### src/rtl/alu_arbiter_pkg.sv
// rtl/alu_arbiter_pkg.sv - shared opcode, FSM state and command definitions for alu_arbiter
//
// Contents:
//   OP_ADD/OP_SUB/OP_MUL/OP_NEG : 2-bit ALU opcodes
//   ST_IDLE/ST_ISSUE/ST_WAIT/ST_RESP : FSM state encoding
//   alu_cmd_t : latched operation (opcode + two operand bytes)
//   pick_op/pick_byte : extract one requester's slice from a packed request bus
package alu_arbiter_pkg;

  localparam logic [1:0] OP_ADD = 2'd0;
  localparam logic [1:0] OP_SUB = 2'd1;
  localparam logic [1:0] OP_MUL = 2'd2;
  localparam logic [1:0] OP_NEG = 2'd3;

  localparam logic [1:0] ST_IDLE  = 2'd0;
  localparam logic [1:0] ST_ISSUE = 2'd1;
  localparam logic [1:0] ST_WAIT  = 2'd2;
  localparam logic [1:0] ST_RESP  = 2'd3;

  typedef struct packed {
    logic [1:0] op;
    logic [7:0] a;
    logic [7:0] b;
  } alu_cmd_t;

  function automatic logic [1:0] pick_op(input logic [3:0] bus, input logic sel);
    return sel ? bus[3:2] : bus[1:0];
  endfunction

  function automatic logic [7:0] pick_byte(input logic [15:0] bus, input logic sel);
    return sel ? bus[15:8] : bus[7:0];
  endfunction

endpackage

### src/rtl/alu_arbiter_rr.sv
// rtl/alu_arbiter_rr.sv - two-requester round-robin arbiter (module rr_arbiter2)
//
// Ports:
//   clk, rst : clock, asynchronous active-high reset
//   req[1:0] : request vector, bit i = requester i
//   en       : arbitration enable; grant is forced to 0 when low
//   grant[1:0] : one-hot grant (combinational)
// The tie-break pointer flips to the other requester whenever a grant is issued,
// and after reset requester 0 wins a tie.
module rr_arbiter2 (
  input  logic       clk,
  input  logic       rst,
  input  logic [1:0] req,
  input  logic       en,
  output logic [1:0] grant
);

  // 1: requester 1 wins a tie; 0: requester 0 wins a tie
  logic prio1;

  always_comb begin
    grant = 2'b00;
    if (en) begin
      if (req == 2'b11) grant = prio1 ? 2'b10 : 2'b01;
      else              grant = req;
    end
  end

  // Whoever was just granted loses the next tie.
  always_ff @(posedge clk or posedge rst) begin
    if (rst)                 prio1 <= 1'b0;
    else if (grant != 2'b00) prio1 <= grant[0];
  end

endmodule

### src/rtl/alu_arbiter.sv
// rtl/alu_arbiter.sv - shares one external ALU between two requesters (IDLE/ISSUE/WAIT/RESP)
//
// Parameters:
//   TIMEOUT_CYCLES : WAIT cycles without alu_ready before abort (only with ALU_ARB_TIMEOUT_EN)
// Optional feature macro: ALU_ARB_TIMEOUT_EN (WAIT timeout with resp_err; default build has none)
// Ports:
//   clk, rst                 : clock, asynchronous active-high reset
//   req_valid[1:0]           : per-requester request
//   req_op[3:0]              : per-requester opcode, [2i+1:2i]
//   req_a[15:0], req_b[15:0] : per-requester operands, [8i+7:8i]
//   req_accept[1:0]          : one-hot accept pulse (in IDLE)
//   resp_valid[1:0]          : one-hot response strobe (in RESP)
//   resp_hi, resp_lo         : captured result bytes, held until next RESP
//   resp_err                 : timeout abort flag, held with the result
//   alu_en, alu_state        : ALU enable and opcode
//   alu_value1, alu_value2   : ALU operands
//   alu_out1, alu_out2       : ALU result bytes
//   alu_ready                : ALU done
import alu_arbiter_pkg::*;

module alu_arbiter #(
  parameter int TIMEOUT_CYCLES = 16
) (
  input  logic        clk,
  input  logic        rst,
  input  logic [1:0]  req_valid,
  input  logic [3:0]  req_op,
  input  logic [15:0] req_a,
  input  logic [15:0] req_b,
  output logic [1:0]  req_accept,
  output logic [1:0]  resp_valid,
  output logic [7:0]  resp_hi,
  output logic [7:0]  resp_lo,
  output logic        resp_err,
  output logic        alu_en,
  output logic [1:0]  alu_state,
  output logic [7:0]  alu_value1,
  output logic [7:0]  alu_value2,
  input  logic [7:0]  alu_out1,
  input  logic [7:0]  alu_out2,
  input  logic        alu_ready
);

  logic [1:0] state;
  logic       gnt_idx;
  alu_cmd_t   cmd;
  logic [7:0] hi_q;
  logic [7:0] lo_q;
  logic       err_q;
  logic [1:0] grant;
  logic       arb_en;
  logic       timeout;

  // rst gates the enable so no accept can leak out while reset is held.
  assign arb_en = (state == ST_IDLE) && !rst;

  rr_arbiter2 u_rr (
    .clk   (clk),
    .rst   (rst),
    .req   (req_valid),
    .en    (arb_en),
    .grant (grant)
  );

`ifdef ALU_ARB_TIMEOUT_EN
  localparam int CW = $clog2(TIMEOUT_CYCLES + 1);
  logic [CW-1:0] wait_cnt;

  // wait_cnt counts completed WAIT cycles; abort on the last allowed one.
  assign timeout = (state == ST_WAIT) && !alu_ready && (wait_cnt == CW'(TIMEOUT_CYCLES - 1));

  always_ff @(posedge clk or posedge rst) begin
    if (rst)                    wait_cnt <= '0;
    else if (state != ST_WAIT)  wait_cnt <= '0;
    else                        wait_cnt <= wait_cnt + CW'(1);
  end
`else
  // No abort path in this build; the expression is constant 0 for any legal parameter.
  assign timeout = (TIMEOUT_CYCLES < 0);
`endif

  always_ff @(posedge clk or posedge rst) begin
    if (rst) begin
      state   <= ST_IDLE;
      gnt_idx <= 1'b0;
      cmd     <= '0;
      hi_q    <= 8'h00;
      lo_q    <= 8'h00;
      err_q   <= 1'b0;
    end else begin
      case (state)
        ST_IDLE: begin
          if (grant != 2'b00) begin
            gnt_idx <= grant[1];
            cmd.op  <= pick_op(req_op, grant[1]);
            cmd.a   <= pick_byte(req_a, grant[1]);
            cmd.b   <= pick_byte(req_b, grant[1]);
            state   <= ST_ISSUE;
          end
        end
        // alu_ready here may belong to a previous operation, so it is not looked at.
        ST_ISSUE: state <= ST_WAIT;
        ST_WAIT: begin
          if (alu_ready) begin
            hi_q  <= alu_out1;
            lo_q  <= (cmd.op == OP_MUL) ? alu_out2 : 8'h00;
            err_q <= 1'b0;
            state <= ST_RESP;
          end else if (timeout) begin
            hi_q  <= 8'h00;
            lo_q  <= 8'h00;
            err_q <= 1'b1;
            state <= ST_RESP;
          end
        end
        ST_RESP: state <= ST_IDLE;
        default: state <= ST_IDLE;
      endcase
    end
  end

  assign req_accept = grant;
  assign resp_valid = (state == ST_RESP) ? (gnt_idx ? 2'b10 : 2'b01) : 2'b00;
  assign resp_hi    = hi_q;
  assign resp_lo    = lo_q;
  assign resp_err   = err_q;
  assign alu_en     = (state == ST_ISSUE) || (state == ST_WAIT);
  assign alu_state  = cmd.op;
  assign alu_value1 = cmd.a;
  assign alu_value2 = cmd.b;

endmodule

### config.mk
export PLATFORM = ihp-sg13g2
export DESIGN_NAME = alu_arbiter
export DESIGN_NICKNAME = d
export VERILOG_FILES = /design/src/rtl/alu_arbiter_pkg.sv /design/src/rtl/alu_arbiter_rr.sv /design/src/rtl/alu_arbiter.sv
export SDC_FILE = /design/constraint.sdc
export NUM_CORES = 1
export LEC_CHECK = 0
export BUFFER_PORTS_ARGS = -buffer_cell sg13g2_buf_2
export CORE_UTILIZATION = 44
export CTS_CLUSTER_DIAMETER = 200
export DETAILED_ROUTE_END_ITERATION = 8
export GPL_TIMING_DRIVEN = 1
export HOLD_SLACK_MARGIN = 0.05
export PLACE_DENSITY = 0.78
export SYNTH_ARGS = -nofsm -noshare
export SYNTH_HDL_FRONTEND = slang
export SYNTH_SLANG_ARGS = --single-unit
### constraint.sdc
create_clock -name clk -period 2.9 [get_ports clk]
set_input_delay 0.58 -clock clk [delete_from_list [all_inputs] [get_ports clk]]
set_output_delay 0.58 -clock clk [all_outputs]
set_load 0.1 [all_outputs]
==> results by group, run 1 <==
Routing
  • Drt wl/cell: 25.96 microns
  • Routed Antenna Nets: 0
  • 1st-iter DRT viols: 93
  • Drt total wl: 7735 microns
  • Via count: 1,742
  • Via-to-Cell Ratio: 5.846
  • Remaining DRCs: 0
  • TritonRoute pass-1 iters: 4

Final layout
  • Multi-input logic area: 1266 sq um
  • Reg area: 1862 sq um
  • Share of cells above drive strength 1: 0.3624
  • Fill cell count: 433
  • Layout area overhead: 25.59%
  • Ant diodes: 0
  • Final net count: 355
  • Final Util: 0.5659

Global route
  • Wire length of the first global-routing pass: 12,130 microns
  • Total Routing Usage GR: 0.07112
  • Grt total ovfl: 0
  • Maximum number of pins on one net before global-route repair: 9
  • Gr busiest metal: Metal2
  • Vias in the first global route: 1,904
  • Metal2 GRT Util: 0.1756
  • Initial antenna violation count: 0
  • Metal3 Use GR: 0.1164
  • Grt Metal4 use: 0

Placed design
  • Buffers on Ports: 95
  • HPWL after detailed placement: 6292 microns
  • Routability cong.: 0.5623

Clock tree
  • Total CTS buffers: 9
  • Setup Buffers After CTS: 0
  • Clk sinks: 38
  • # hold bufs at CTS: 0
  • Post-CTS Resized: 0
  • TritonCTS clock tree: done
  • H-tree depth: 3
  • Clock latency on the worst-skew pair: 220 ps
  • Clock-pin slew of the registers on the worst-case setup and hold paths: 40 ps
  • Clock Path Buffers: 2
  • Root Buffer: buf_4

Power
  • Switching part of the total: 0.4725
  • P_int: 1466 uW
  • Clk pwr share: 0.083
  • Maximum vdd drop: 4.804 mV
  • Switch Pwr: 1313 uW
  • Seq pwr share: 0.416
  • LEAKAGE: 0.2324 uW
  • Cell Pwr Density: 639.6 nW/um^2
  • Comb power frac: 0.502

Synth
  • Seq cells post-synth: 38
  • Compound-Gate Fraction of Synth Area: 0.07708
  • Simple-gate share of the synthesized area: 0.2386
  • Register area share after synthesis: 0.5380
  • Synthesized net count: 242
  • Syn avg cell area: 18.70 sq um
  • Synth Warn #: 1
  • Cells after Synth: 185
  • Xor/xnor share of the synthesized area: 0.008390
  • Mux cell area share after synthesis: 0.04195
  • Largest family of logic cells by synthesized area: simple AND/OR/NAND/NOR gates
  • Post-Syn Area: 3460 sq um
  • Ys flop type: dfrbpq_1
  • Distinct cells, synth: 26

Timing
  • Max Clk Rate: 558.1 MHz
  • Final setup viols: 0
  • Worst Tran Pin Value: 323.6 ps
  • Worst slew margin: 0.8709
  • Count of pins over their slew limit: 0
  • Setup TNS: 0 ps
  • Final hold vios: 0
  • Tcrit/Tclk final: 0.6179
  • Unrepaired setup endpoints after global routing: no
  • Clk_skew: 3.455 ps
  • Max-fanout violation count: 0
  • Fin crit period: 1792 ps

Setup path
  • Arr. time, crit path: 1210 ps
  • Startpoint types: primary input
  • Worst Setup End Kind: output port
  • Critical path type: in -> out
  • CP required: 2320 ps
  • CP max FO: 4

Floorplan
  • Die Area: 15,300 sq um
  • Die height: 123.7 microns
  • Top Ports: 97
  • Core area: 7679 sq um
  • Initial Utilization: 0.4506
  • Die width: 123.7 microns
  • Tapcells: 0
  • Row count: 23

Run
  • MaxCap Viol Count: 0

Status
  • Outcome: finished clean

Hold path
  • Hold Crit Class: reg -> reg
==> state kept, by name, indices dropped and copies added, names as in the netlist <==
register	flops
alu_state	2
alu_value1	8
alu_value2	8
gnt_idx	1
resp_hi	8
resp_lo	8
state	2
u_rr.prio1	1
==> synthesized netlist by cell type, drive strengths merged, types with 2 or more instances <==
library cell	n	area [sq um]
mux2	8	145.2
nand3	19	172.4
nor2	4	32.66
o21ai	27	244.9
xor2	2	29.03
nand4	36	391.9
inv	2	10.89
nand2	18	134.3
and3	2	25.40
nor2b	2	18.14
dfrbpq	38	1862
buf	20	313.9
==> cell type report <==
class	count	share of cell area
inverter	2	0.002505
sequential	38	0.4284
clock inverter	2	0.002505
clock buffer	9	0.03006
tie	1	0.001670
timing repair buffer	122	0.2434
multi-input combinational	124	0.2914
==> power groups by stage <==
stage	Clock (uW)	Sequential, uW	Combinational, uW
final	230	1160	1390
after detailed placement	0	1170	1400
after global routing	259	1180	1460
after global placement	0	1160	1400
after CTS	238	1160	1410
after floorplan	0	1890	455
==> layout by cell type, fill, tap and decap left out, drive strengths merged <==
master | Yosys | routed
a21oi | 1 | 1
nand3 | 19 | 19
a21o | 1 | 1
nor2 | 4 | 4
buf | 20 | 131
mux2 | 8 | 8
tielo | 1 | 1
nand2 | 18 | 18
dfrbpq | 38 | 38
or3 | 1 | 1
nand2b | 1 | 1
nor2b | 2 | 2
xor2 | 2 | 2
nand3b | 1 | 1
nor3 | 1 | 1
o21ai | 27 | 27
and3 | 2 | 2
inv | 2 | 4
nand4 | 36 | 36
==> critical path, cell delays in order <==
cell	delay [ps]
buf_2	80
nor3_2	140
and3_2	200
buf_2	220
==> per-layer routing <==
metal | vias up | wire length [microns]
Metal1 | 929 | -
Metal2 | 785 | 4052
Metal3 | 28 | 3594
Metal4 | 0 | 88
Metal5 | - | 0
==> logic make-up (layout without fill, tap and decap cells) <==
kind of cell	after synthesis	in the layout
AOI/OAI and AO/OA	29	29
xor gates and xnor gates	2	2
buffers and inverters	22	135
DFF	38	38
muxes	8	8
other	1	1
and+or+nand+nor	85	85
==> path summary, 6_finish.rpt <==
path	start	depth (start not counted)	end	slack, ps
min	resp_lo[3]	2	resp_lo[3]	280
min reg2reg	resp_lo[3]	2	resp_lo[3]	280
min in group asynchronous	rst	2	alu_value2[4]	720
max reg2reg	state[1]	6	alu_value1[4]	1540
max	rst	4	req_accept[0]	1110
max in group asynchronous	rst	5	alu_value1[7]	1530
==> stage by stage <==
step / area, sq um / setup WS [ps] / hold WS [ps] / total power (uW) / cells
2_1_floorplan: 3460 / 1116 / 271.5 / 2346 / 185
3_3_place_gp: 4204 / 1130 / 270.9 / 2554 / 287
3_5_place_dp: 4204 / 1099 / 274.9 / 2568 / 287
4_1_cts: 4345 / 1100 / 286.1 / 2803 / 298
5_1_grt: 4345 / 1061 / 305.7 / 2895 / 298
6_report: 4345 / 1108 / 284.0 / 2780 / 298
No activity file was read; power rests on OpenSTA's default activity.
==> run 2, diff against run 1 <==
- ABC_AREA: default -> 1
- PLACE_DENSITY: 0.78 -> 0.81
- clock period: 2.9 -> 1.5 ns (I/O delays scaled with it)
==> run 2 against run 1 <==
  * Final area is 5.3% higher
  * Sequential power grew 91%
  * Synthesized cell count up 18%
  * Die area grew 1.2%
  * Synthesized area increased by 1.7%
  * Core utilization grew 2.7 points
  * Sequential cell count unchanged
  * Critical path type is now reg -> out
  * Register-to-register slack got worse by 1200 ps
  * Non-clock buffer count fell by 5
  * Global-route usage shrank 0.15 points
  * Clock-buffer cell count unchanged
  * Setup slack got worse by 970 ps
==> results by group, run 2 <==
Routing
  • TritonRoute pass-1 iters: 4 (unchanged)
  • Drt total wl: 7779 microns (+0.57%)
  • Metal4 wire len: 60 microns (-32%)
  • Routed Antenna Nets: 0 (unchanged)
  • Drt wl/cell: 23.22 microns (-11%)
  • Via-to-Cell Ratio: 5.030 (-14%)
  • Via count: 1,685 (-3.3%)
  • Remaining DRCs: 0 (unchanged)
  • Metal2 wire length: 4280 microns (+5.6%)
  • WL Metal3: 3438 microns (-4.3%)
  • 1st-iter DRT viols: 97 (+4.3%)

Floorplan
  • Tapcells: 0 (unchanged)
  • Core area: 7720 sq um (+0.54%)
  • Top Ports: 97 (unchanged)
  • Die width: 124.4 microns (+0.60%)
  • Die Area: 15,480 sq um (+1.2%)
  • Initial Utilization: 0.4557 (+0.005085)
  • Die height: 124.4 microns (+0.60%)
  • Row count: 23 (unchanged)

Synth
  • Xor/xnor share of the synthesized area: 0.008252 (-0.0001385)
  • Distinct cells, synth: 21 (-19%)
  • Compound-Gate Fraction of Synth Area: 0.03094 (-0.04614)
  • Simple-gate share of the synthesized area: 0.2888 (+0.05021)
  • Synthesized net count: 275 (+14%)
  • Register area share after synthesis: 0.5291 (-0.008879)
  • Count leader, synth: dfrbpq_1
  • Synth Warn #: 1 (unchanged)
  • Top cells by area, synth: dfrbpq_1, nand3_1, inv_1
  • Cells after Synth: 218 (+18%)
  • Largest family of logic cells by synthesized area: simple AND/OR/NAND/NOR gates
  • Top cell type's share of synthesized area: 0.5291 (-0.008879)
  • Ys flop type: dfrbpq_1
  • Post-Syn Area: 3518 sq um (+1.7%)
  • Synth top cells by count: dfrbpq_1, inv_1, nand3_1, nand2_1, nor2b_1
  • Seq cells post-synth: 38 (unchanged)
  • Syn avg cell area: 16.14 sq um (-14%)
  • Synth area leader: dfrbpq_1
  • Mux cell area share after synthesis: 0.04126 (-0.0006923)

Timing
  • Fin crit period: 1358 ps
  • Clk_skew: 4.484 ps (+1.029 ps)
  • Unrepaired setup endpoints after global routing: no
  • Tcrit/Tclk final: 0.9056
  • Worst slew margin: 0.8714 (about the same)
  • Max Clk Rate: 736.1 MHz
  • Final setup viols: 0 (unchanged)
  • Worst Tran Pin Value: 322.5 ps (-1.116 ps)
  • Count of pins over their slew limit: 0 (unchanged)
  • Max-fanout violation count: 0 (unchanged)
  • Final hold vios: 0 (unchanged)
  • Worst Setup Slack, final: 141.5 ps (-966.7 ps)

Setup path
  • Arr. time, crit path: 1060 ps (-150 ps)
  • Worst r2r path cells: 6 (unchanged)
  • CP endpoint: req_accept[1]
  • Cell count along the critical path: 4 (unchanged)
  • Reg2Reg Capture Point: alu_value1[6]
  • Cell family contributing the most delay on the critical path: simple AND/OR/NAND/NOR gates
  • R2R Path Start: state[1]
  • Crit path cell chain: nor3_2 > nand2_2 > inv_1 > buf_2
  • Worst path bufs/invs: 2 (unchanged)
  • Crit-path slowest cell: dfrbpq_1
  • CP required: 1200 ps (-1120 ps)
  • Worst Setup End Kind: output port
  • CP max FO: 7 (+3)
  • Slowest stage delay, CP: 250 ps (+30 ps)
  • Crit path from: state[1]
  • Critical path type: reg -> out
  • R2R Setup Slk: 370 ps (-1170 ps)
  • Startpoint types: flop

Power
  • P_int: 2866 uW (+96%)
  • Seq pwr share: 0.411 (-0.005)
  • Comb power frac: 0.505 (+0.003)
  • LEAKAGE: 0.2217 uW (-4.6%)
  • Cell Pwr Density: 1179 nW/um^2 (+84%)
  • Switch Pwr: 2524 uW (+92%)
  • Switching part of the total: 0.4682 (-0.004293)
  • Clk pwr share: 0.084 (about the same)
  • Maximum vdd drop: 13.06 mV (+170%)

Final layout
  • Multi-input logic area: 1299 sq um (+2.6%)
  • Final net count: 392 (+10%)
  • Most frequent cells in the layout: buf_2, dfrbpq_1, inv_1
  • Layout area overhead: 30.02%
  • Fill cell count: 430 (-0.69%)
  • Reg area: 1862 sq um (unchanged)
  • Finished Layout Cells: 335 (+12%)
  • Ant diodes: 0 (unchanged)
  • Final Util: 0.5925 (+0.02655)
  • Share of cells above drive strength 1: 0.3672 (+0.004748)
  • Commonest non-fill, non-tap cell in the layout: buf_2

Placed design
  • Routability cong.: 0.5604 (-0.34%)
  • Placed cells: 324 (+13%)
  • Pre-CTS WS: 277.0 ps (-822.0 ps)
  • Buffers on Ports: 95 (unchanged)
  • HPWL after detailed placement: 6432 microns (+2.2%)

Global route
  • Total Routing Usage GR: 0.06959 (-0.001538)
  • Initial antenna violation count: 0 (unchanged)
  • Maximum number of pins on one net before global-route repair: 9 (unchanged)
  • Wire length of the first global-routing pass: 11,790 microns (-2.8%)
  • Vias in the first global route: 1,805 (-5.2%)
  • Grt total ovfl: 0 (unchanged)

Clock tree
  • Clock-pin slew of the registers on the worst-case setup and hold paths: 40 ps (about the same)
  • Clock Path Buffers: 2 (unchanged)
  • Root Buffer: buf_4
  • # hold bufs at CTS: 0 (unchanged)
  • Clock latency on the worst-skew pair: 230 ps (about the same)
  • TritonCTS clock tree: done
  • Setup Buffers After CTS: 0 (unchanged)
  • Clk sinks: 38 (unchanged)
  • H-tree depth: 3 (unchanged)
  • Total CTS buffers: 9 (unchanged)
  • Post-CTS Resized: 0 (unchanged)

Run
  • MaxCap Viol Count: 0 (unchanged)

Status
  • Outcome: finished clean

Hold path
  • Hold Crit Class: in -> reg
## run 2: worst min path at each step
stage	from	to	slack (ps)	cells after the start
2_1_floorplan	gnt_idx	gnt_idx	290	2
3_3_place_gp	resp_lo[7]	resp_lo[7]	290	2
3_5_place_dp	resp_lo[3]	resp_lo[3]	290	2
4_1_cts	alu_out2[6]	resp_lo[6]	240	3
5_1_grt	alu_out2[6]	resp_lo[6]	230	3
6_report	alu_out2[6]	resp_lo[6]	240	3
## run 2: final cells by class
type                    instances  share of cell area
multi-input cells             132              0.2840
clock inverters                 2            0.002380
inverters                      36             0.04482
tie cells                       1            0.001587
flip-flops and latches         38              0.4070
repair buffers                117              0.2317
clock buffers                   9             0.02856
## run 2: kinds of logic after synthesis
| kind of cell | after synthesis |
|---|---|
| AOI/OAI and AO/OA | 12 |
| xor gates and xnor gates | 2 |
| buffers and inverters | 47 |
| DFF | 38 |
| muxes | 8 |
| other | 1 |
| and+or+nand+nor | 110 |
## run 2: tightest hold or removal path: stages
cell and delay (ps):
buf_2 60, nand3_1 40, o21ai_1 40
## run 2: stage by stage
stage	TNS (ps)	power [uW]	area [sq um]	hold slack, ps
floorplan	-82.73	4404	3520	292.8
global placement	0	4942	4433	286.9
detailed placement	0	4979	4433	290.4
CTS	0	5436	4574	239.0
global route	0	5612	4574	234.0
finish	0	5391	4574	243.8
## run 2: per-layer routing
layer / track usage / vias to the layer above / share of wire
Metal1: - / 953 / -
Metal2: 0.1769 / 719 / 0.55
Metal3: 0.1098 / 13 / 0.44
Metal4: 0 / 0 / 0.0077
Metal5: 0 / - / 0
## run 2: power groups by stage
stage,Combinational [uW],Clock (uW),Sequential (uW)
after floorplan,750,0,3650
after global placement,2710,0,2230
after detailed placement,2750,0,2230
after CTS,2750,466,2220
after global routing,2850,505,2260
final,2720,451,2220
==> run 3, diff against run 2 <==
- MAX_ROUTING_LAYER: default -> Metal4
==> run 3 against run 2 <==
  * Total power is essentially flat
  * Wire length grew 0.15%
  * Via count grew 1.4%
  * Critical path type unchanged
  * Setup slack gained 3.8 ps
  * Register-to-register slack is essentially flat
  * Final cell count is the same
  * Largest power group unchanged
  * Fmax grew 0.28%
  * Clock skew shrank 0.92 ps
==> results by group, run 3 (synthesis results as in run 2) <==
Setup path
  • Reg2Reg Capture Point: alu_value1[1]
  • Slowest stage delay, CP: 250 ps (about the same)
  • Crit path from: state[1]
  • Worst Setup End Kind: output port
  • Worst r2r path cells: 6 (unchanged)
  • R2R Setup Slk: 360 ps (about the same)
  • CP required: 1200 ps (about the same)
  • Critical path type: reg -> out
  • CP endpoint: req_accept[1]
  • Worst path bufs/invs: 2 (unchanged)
  • Crit path cell chain: nor3_2 > nand2_2 > inv_1 > buf_2
  • Crit-path slowest cell: dfrbpq_1
  • Cell count along the critical path: 4 (unchanged)
  • CP max FO: 7 (unchanged)
  • Cell family contributing the most delay on the critical path: buffers and inverters
  • R2R Path Start: state[1]
  • Arr. time, crit path: 1050 ps (about the same)
  • Startpoint types: flop

Clock tree
  • Clk sinks: 38 (unchanged)
  • Total CTS buffers: 9 (unchanged)
  • Clock Path Buffers: 2 (unchanged)
  • TritonCTS clock tree: done
  • Clock-pin slew of the registers on the worst-case setup and hold paths: 40 ps (about the same)
  • Post-CTS Resized: 0 (unchanged)
  • Setup Buffers After CTS: 0 (unchanged)
  • H-tree depth: 3 (unchanged)
  • Root Buffer: buf_4
  • # hold bufs at CTS: 0 (unchanged)
  • Clock latency on the worst-skew pair: 230 ps (about the same)

Routing
  • TritonRoute pass-1 iters: 4 (unchanged)
  • Metal2 wire length: 4270 microns (-0.23%)
  • 1st-iter DRT viols: 131 (+35%)
  • Via count: 1,708 (+1.4%)
  • Routed Antenna Nets: 0 (unchanged)
  • Drt wl/cell: 23.26 microns (+0.15%)
  • Drt total wl: 7791 microns (+0.15%)
  • WL Metal3: 3448 microns (+0.29%)
  • Remaining DRCs: 0 (unchanged)
  • DR top layer: Metal4
  • Via-to-Cell Ratio: 5.099 (+1.4%)
  • Metal4 wire len: 72 microns (+20%)

Placed design
  • Area after DPL: 4433 sq um (unchanged)
  • Routability cong.: 0.7014 (+25%)
  • HPWL after detailed placement: 6432 microns (unchanged)
  • Buffers on Ports: 95 (unchanged)

Floorplan
  • Core area: 7720 sq um (unchanged)
  • Die width: 124.4 microns (unchanged)
  • Die Area: 15,480 sq um (unchanged)
  • Top Ports: 97 (unchanged)
  • Tapcells: 0 (unchanged)
  • Initial Utilization: 0.4557 (unchanged)
  • Row count: 23 (unchanged)
  • Die height: 124.4 microns (unchanged)

Timing
  • Worst hold slack: 243.5 ps (-0.3620 ps)
  • Fin crit period: 1355 ps (-3.777 ps)
  • Worst Tran Pin Value: 353.9 ps (+31.33 ps)
  • Worst slew margin: 0.8589 (-0.01250)
  • Unrepaired setup endpoints after global routing: no
  • Count of pins over their slew limit: 0 (unchanged)
  • Tcrit/Tclk final: 0.9031 (-0.002518)
  • Clk_skew: 3.568 ps (-0.9162 ps)
  • Final setup viols: 0 (unchanged)
  • Max-fanout violation count: 0 (unchanged)
  • Max Clk Rate: 738.2 MHz (+0.28%)
  • Final hold vios: 0 (unchanged)

Run
  • MaxCap Viol Count: 0 (unchanged)

Final layout
  • Share of cells above drive strength 1: 0.3672 (unchanged)
  • Most frequent cells in the layout: buf_2, dfrbpq_1, inv_1
  • Commonest non-fill, non-tap cell in the layout: buf_2
  • Final Util: 0.5925 (unchanged)
  • Ant diodes: 0 (unchanged)
  • Layout area overhead: 30.02% (unchanged)
  • Final net count: 392 (unchanged)
  • Final instance area: 4574 sq um (unchanged)

Global route
  • Vias in the first global route: 1,809 (+0.22%)
  • Grt total ovfl: 0 (unchanged)
  • Total Routing Usage GR: 0.09727 (+0.02768)
  • Initial antenna violation count: 0 (unchanged)
  • Maximum number of pins on one net before global-route repair: 9 (unchanged)
  • Wire length of the first global-routing pass: 11,820 microns (+0.25%)

Hold path
  • Hold Crit Class: in -> reg
  • Hold depth: 3 (unchanged)

Power
  • Overall power: 5393 uW (about the same)
  • LEAKAGE: 0.2217 uW (unchanged)
  • Cell Pwr Density: 1179 nW/um^2 (about the same)
  • Maximum vdd drop: 13.08 mV (+0.17%)

Status
  • Outcome: finished clean
run 3: cell counts in the layout (fill, tap and decap cells not counted):
Identical to the previous run, type by type.
run 3: report_power, final:
group	internal (uW)	switching, uW
combinational	601	2130
sequential	2040	174
clock	223	226
total	2870	2530
run 3: per-layer routing:
metal   GRT usage  vias to the layer above
Metal1          -                      950
Metal5          -                        -
Metal3     0.1060                       15
Metal2     0.1829                      743
Metal4          0                        0
run 3: how the worst min path moves through the flow:
stage	from	slack (ps)	to
after floorplan	gnt_idx	290	gnt_idx
after global placement	resp_lo[7]	290	resp_lo[7]
after detailed placement	resp_lo[3]	290	resp_lo[3]
after CTS	alu_out2[6]	240	resp_lo[6]
after global routing	alu_out2[6]	230	resp_lo[6]
final	alu_out2[6]	240	resp_lo[6]
run 3: stage by stage:
stage / TNS, ps / std cells / setup slack (ps)
2_1_floorplan: -82.73 / 218 / -41.36
3_3_place_gp: 0 / 324 / 320.2
3_5_place_dp: 0 / 324 / 277.0
4_1_cts: 0 / 335 / 130.5
5_1_grt: 0 / 335 / 64.09
6_report: 0 / 335 / 145.3
run 3: cell type report:
class / count / area (sq um)
clock buffer: 9 / 130.6
clock inverter: 2 / 10.89
fill: 430 / 3146
inverter: 36 / 205.0
multi-input combinational: 132 / 1299
sequential: 38 / 1862
tie: 1 / 7.258
timing repair buffer: 117 / 1060
run 3: worst reg2reg max path, stage delays in order, from the launching register on:
cell and delay, ps:
dfrbpq_1 250, nor3_2 150, nand2_1 150, buf_1 200, buf_1 160, nand3_1 70
nand2_1 50
